--- config.mk ---
export PLATFORM = ihp-sg13g2
export DESIGN_NAME = mult_div_unit
export DESIGN_NICKNAME = d
export VERILOG_FILES = /design/src/rtl/mult_div_unit.sv
export SDC_FILE = /design/constraint.sdc
export NUM_CORES = 1
export LEC_CHECK = 0
export BUFFER_PORTS_ARGS = -buffer_cell sg13g2_buf_4
export CORE_ASPECT_RATIO = 0.5
export CORE_MARGIN = 30
export CORE_UTILIZATION = 30
export DETAILED_ROUTE_END_ITERATION = 6
export SYNTH_ARGS = -nofsm -noshare
export SYNTH_HDL_FRONTEND = slang
export SYNTH_SLANG_ARGS = --single-unit
--- constraint.sdc ---
create_clock -name clk -period 3.4 [get_ports clk]
set_input_delay 0.68 -clock clk [delete_from_list [all_inputs] [get_ports clk]]
set_output_delay 0.68 -clock clk [all_outputs]
set_load 0.05 [all_outputs]
--- src/rtl/mult_div_unit.sv ---
// rtl/mult_div_unit.sv - iterative radix-2 MIPS HI/LO multiply/divide unit
//
// Ports:
//   clk, reset              clock; synchronous active-high reset
//   Start_in, Op_in         launch MULT(00)/MULTU(01)/DIV(10)/DIVU(11) when idle
//   A_in, B_in              rs / rt operands, sampled on the accept edge
//   WriteHI_in, WriteLO_in  MTHI / MTLO strobes, honoured only when idle
//   Data_in                 MTHI / MTLO data
//   Busy_out                high while an operation is in flight
//   Done_out                one-cycle pulse after HI/LO take an operation result
//   HI_out, LO_out          architectural HI / LO registers

module mult_div_unit #(
    parameter int WIDTH = 32
) (
    input  logic             clk,
    input  logic             reset,
    input  logic             Start_in,
    input  logic [1:0]       Op_in,
    input  logic [WIDTH-1:0] A_in,
    input  logic [WIDTH-1:0] B_in,
    input  logic             WriteHI_in,
    input  logic             WriteLO_in,
    input  logic [WIDTH-1:0] Data_in,
    output logic             Busy_out,
    output logic             Done_out,
    output logic [WIDTH-1:0] HI_out,
    output logic [WIDTH-1:0] LO_out
);

    localparam int CW = $clog2(WIDTH + 1);

    typedef enum logic [1:0] {
        IDLE = 2'd0,
        RUN  = 2'd1,
        FIX  = 2'd2
    } state_t;

    state_t state, state_next;

    logic [CW-1:0]      cnt;
    logic [1:0]         op;
    logic [WIDTH-1:0]   opnd;      // multiplicand (multiply) or divisor (divide) magnitude
    logic [WIDTH-1:0]   a_raw;     // dividend as sampled, returned in HI on divide by zero
    logic [WIDTH-1:0]   rem;       // partial remainder
    logic [2*WIDTH-1:0] acc;       // multiply: {partial sum, multiplier}; divide: low half = dividend/quotient
    logic               neg_res;
    logic               neg_rem;

    logic [WIDTH-1:0]   a_mag, b_mag;
    logic [WIDTH:0]     mul_sum;
    logic [WIDTH:0]     div_shift;
    logic               div_ge;
    logic [WIDTH-1:0]   div_rem_next;
    logic [2*WIDTH-1:0] prod_fix;
    logic [WIDTH-1:0]   quo_fix, rem_fix;

    assign Busy_out = (state != IDLE);

    // Op_in[0]=0 marks the signed variants. The most-negative value negates to
    // itself, which is still the correct unsigned magnitude.
    always_comb begin
        a_mag = (!Op_in[0] && A_in[WIDTH-1]) ? -A_in : A_in;
        b_mag = (!Op_in[0] && B_in[WIDTH-1]) ? -B_in : B_in;
    end

    // One iteration of each algorithm.
    always_comb begin
        mul_sum      = {1'b0, acc[2*WIDTH-1:WIDTH]} + (acc[0] ? {1'b0, opnd} : '0);
        div_shift    = {rem, acc[WIDTH-1]};
        div_ge       = (div_shift >= {1'b0, opnd});
        // When div_ge holds the difference is below the divisor, so it fits WIDTH bits.
        div_rem_next = div_ge ? WIDTH'(div_shift - {1'b0, opnd}) : div_shift[WIDTH-1:0];
    end

    // Sign correction applied on the FIX edge.
    always_comb begin
        prod_fix = neg_res ? -acc : acc;
        quo_fix  = neg_res ? -acc[WIDTH-1:0] : acc[WIDTH-1:0];
        rem_fix  = neg_rem ? -rem : rem;
    end

    always_ff @(posedge clk) begin
        if (reset) state <= IDLE;
        else       state <= state_next;
    end

    always_comb begin
        state_next = state;
        case (state)
            IDLE:    if (Start_in) state_next = RUN;
            RUN:     if (cnt == CW'(WIDTH - 1)) state_next = FIX;
            FIX:     state_next = IDLE;
            default: state_next = IDLE;
        endcase
    end

    always_ff @(posedge clk) begin
        if (reset) begin
            cnt      <= '0;
            op       <= '0;
            opnd     <= '0;
            a_raw    <= '0;
            rem      <= '0;
            acc      <= '0;
            neg_res  <= 1'b0;
            neg_rem  <= 1'b0;
            HI_out   <= '0;
            LO_out   <= '0;
            Done_out <= 1'b0;
        end else begin
            Done_out <= (state == FIX);
            case (state)
                IDLE: begin
                    if (Start_in) begin
                        op      <= Op_in;
                        a_raw   <= A_in;
                        cnt     <= '0;
                        rem     <= '0;
                        neg_res <= !Op_in[0] && (A_in[WIDTH-1] ^ B_in[WIDTH-1]);
                        neg_rem <= !Op_in[0] && A_in[WIDTH-1];
                        if (Op_in[1]) begin
                            opnd <= b_mag;
                            acc  <= {{WIDTH{1'b0}}, a_mag};
                        end else begin
                            opnd <= a_mag;
                            acc  <= {{WIDTH{1'b0}}, b_mag};
                        end
                    end
                end
                RUN: begin
                    cnt <= cnt + CW'(1);
                    if (op[1]) begin
                        rem            <= div_rem_next;
                        acc[WIDTH-1:0] <= {acc[WIDTH-2:0], div_ge};
                    end else begin
                        acc <= {mul_sum, acc[WIDTH-1:1]};
                    end
                end
                FIX: begin
                    if (op[1]) begin
                        if (opnd == '0) begin
                            LO_out <= '1;
                            HI_out <= a_raw;
                        end else begin
                            LO_out <= quo_fix;
                            HI_out <= rem_fix;
                        end
                    end else begin
                        HI_out <= prod_fix[2*WIDTH-1:WIDTH];
                        LO_out <= prod_fix[WIDTH-1:0];
                    end
                end
                default: ;
            endcase
            // Busy_out is high in FIX, so these never collide with the result write.
            if (!Busy_out) begin
                if (WriteHI_in) HI_out <= Data_in;
                if (WriteLO_in) LO_out <= Data_in;
            end
        end
    end

endmodule

==> metrics.md <==
| Metric | Value |
|---|---|
| Crit path from | `acc[0]` |
| Hold_buf cts | `0` |
| Worst-Skew Late Latency | `between 0.2 and 0.3 ns` |
| Setup violators final | `0` |
| Register area share after synthesis | `0.3146` |
| Prevailing post-synth register cell | `dfrbpq_1` |
| Metal3 wire len | `approximately 45 mm` |
| DR vias/cell | `6.505` |
| Post-synthesis cell type count | `34` |
| Finished Core Util | `0.3479` |
| Slowest CP cell | `or4_1` |
| Metal4 wire len | `roughly 6.1 mm` |
| Area grow syn2layout | `14.99%` |
| Vias in the first global route | `between 20000 and 25000` |
| Flops & latches, synth | `around 240` |
| Commonest cells after routing, fill and taps aside | `nand2_1, buf_1, nor2_1` |
| Root buffer cell | `buf_16` |
| Max-fanout violation count | `0` |
| Syn avg cell area | `approximately 13 µm²` |
| Clock sinks | `roughly 240` |
| Port Buffer Count | `around 170` |
| Max-cap viol count | `0` |
| Worst path cell trace | `or4_1, nor4_2, nand4_1, nor4_2, nand3b_1, or4_1, or3_1, or3_1, or4_1, nand3b_1, nand2b_2, and3_1, nor4_2, a21o_1, a221oi_1, nor2_1` |
| Finished Layout Cells | `between 3000 and 4000` |
| Hold Vio Cnt, Final | `0` |
| Die area | `around 170000 µm²` |
| Required time of the worst setup path | `roughly 3.5 ns` |
| Status | `finished, final reports clean` |
| Worst-margin pin slew | `between 0.9 and 1 ns` |
| PD cells | `191.3 nW/µm²` |
| WS Path Type | `reg -> reg` |
| Antenna cells | `0` |
| Vias | `approximately 21000` |
| Synthesis Warnings | `1` |
| First-pass GRT wire length | `between 150 and 200 mm` |
| Critical Path Sink Type | `flop` |
| WL/cell | `roughly 32 µm` |
| Mapped Area | `36750 µm²` |
| Critical R2R Launch | `acc[0]` |
| R2r worst-path depth | `16` |
| Crit start category | `flop` |
| Reg2reg setup slack | `about 0.22 ns` |
| Chip height | `307.5 µm` |
| Core area | `around 120000 µm²` |
| Global route overflow | `0` |
| Total wire length | `between 100 and 150 mm` |
| Dpl hpwl | `between 80 and 90 mm` |
| Normalized max-slew margin | `0.6241` |
| Initial DRC Count | `1759` |
| WP data arrival | `around 3.3 ns` |
| Placed cells | `~3200` |
| Most common cell after layout, fill and taps aside | `nand2_1` |
| Worst-path clk slew | `~0.020 ns` |
| Max VDD drop | `16.34 mV` |
| CTS H-tree depth | `3` |
| Max Slew Vio Count | `0` |
| Residual DRC | `0` |
| RePlAce Congestion | `0.5084` |
| TritonRoute pass-1 iters | `5` |
| Filler instances | `7994` |
| Synth Instances | `2884` |
| Antenna viol nets, final | `0` |
| Final TNS setup | `0 ns` |
| Metal2 wire length | `about 54 mm` |
| Clock Skew | `0.007519 ns` |
| FP Rows | `65` |
| Die X | `555.0 µm` |
| Share of post-route cells with drive strength above 1 | `0.07088` |
| CTS buffer count | `39` |
| Clock Path Buffers | `3` |
| Final period utilization | `0.9355` |
| Starting Density | `0.3025` |
| IO Count | `~170` |
| Initial antenna violation count | `0` |
| Final Critical Period | `3.181 ns` |
| Pin count of the biggest net entering global routing | `9` |
| HP Class | `reg -> reg` |
| Crit path largest cell delay | `approximately 0.30 ns` |
| Critical-path maximum fanout | `7` |
| Leakage Power | `~5000 nW` |
| Nets@finish | `roughly 3400` |
| Worst-case hold slack | `around 0.3 ns` |
| Max Clk Rate | `0.3144 GHz` |
| Worst Setup EP | `HI_out[31]` |
| Total Routing Usage GR | `0.07703` |
| RR Endpoint | `HI_out[31]` |
| CTS tree | `built` |
| N_taps | `0` |
-- how the worst min path moves through the flow --
stage	slack (ns)	cells after the start	start	endpoint
floorplan	0.28	2	a_raw[13]	a_raw[13]
global placement	0.29	2	a_raw[5]	a_raw[5]
detailed placement	0.29	2	a_raw[28]	a_raw[28]
CTS	0.30	2	a_raw[28]	a_raw[28]
global route	0.31	2	a_raw[15]	a_raw[15]
finish	0.30	2	a_raw[16]	a_raw[16]
-- final cells by class --
cell class | count | area, µm² | area share
Sequential cell | 236 | 11560 | 0.2736
Timing Repair Buffer | 486 | 4757 | 0.1126
Clock inverter | 1 | 10.89 | 0.0002576
Inverter | 112 | 609.6 | 0.01443
Multi-Input combinational cell | 2161 | 21740 | 0.5146
Tie cell | 236 | 1713 | 0.04053
Clock buffer | 41 | 1860 | 0.04401
-- cells in the mapped netlist (45+ instances only) --
| master | count | area (µm²) |
|---|---|---|
| a21o_1 | 45 | 571.5 |
| a21oi_1 | 233 | 2114 |
| a22oi_1 | 68 | 737.7 |
| nor2b_1 | 59 | 535.2 |
| o21ai_1 | 251 | 2277 |
| nand2b_1 | 85 | 771.1 |
| nor3_1 | 131 | 1188 |
| dfrbpq_1 | 236 | 11560 |
| nand3_1 | 60 | 544.3 |
| buf_1 | 335 | 2431 |
| a221oi_1 | 98 | 1422 |
| xor2_1 | 86 | 1248 |
| inv_1 | 112 | 609.6 |
| nor2_1 | 310 | 2250 |
| nand2_1 | 328 | 2380 |
| mux2_1 | 79 | 1433 |
| xnor2_1 | 142 | 2061 |
-- worst max-delay path: cells and delay by family, from the launching register on --
family          cells  cell delay [ns]
simple gates       14             2.72
flops               1             0.17
compound gates      2             0.17
-- where the power goes --
part           switching, W  internal (W)  total, W
Combinational      0.000832      0.000494   0.00133
Sequential         0.000117       0.00394   0.00406
Clock              0.000934       0.00176   0.00270
Total               0.00188       0.00620   0.00808
-- flip-flops by register name, summed over array words and instances, names as in the netlist --
register,count
acc,64
HI_out,32
op,1
neg_res,1
Done_out,1
a_raw,32
cnt,6
rem,32
LO_out,32
neg_rem,1
opnd,32
state,2
-- metal layers --
layer,share of wire,GRT usage,vias to the layer above
Metal2,0.51,0.1915,10010
Metal3,0.43,0.1201,819
Metal4,0.057,0.004181,24
Metal1,-,-,10440
Metal5,0.0022,0.0002346,-
-- what timing repair did --
item,in CTS,in global routing
gates resized for setup,0,2
setup buffers,0,5
setup endpoints to repair,0,21
-- logic make-up (layout without fill, tap and decap cells) --
| kind of cell | Yosys count | in the layout | synth area share |
|---|---|---|---|
| other cells | 1 | 236 | 0.0001975 |
| flops | 236 | 236 | 0.3146 |
| mux | 79 | 79 | 0.03901 |
| compound gates | 696 | 696 | 0.1942 |
| simple gates | 1158 | 1158 | 0.2680 |
| xor+xnor | 228 | 228 | 0.09007 |
| buf+inv | 486 | 640 | 0.09387 |
-- metrics by stage --
stage	cell area, µm²	total power, W	setup WS, ns
5_1_grt	42260	0.008327	-0.02680
3_3_place_gp	40330	0.005370	0.2252
3_5_place_dp	40330	0.005385	0.09070
4_1_cts	42200	0.008064	0.08699
6_report	42260	0.008084	0.2194
2_1_floorplan	38450	0.004913	0.2362
(Power assumes the default switching activity.)
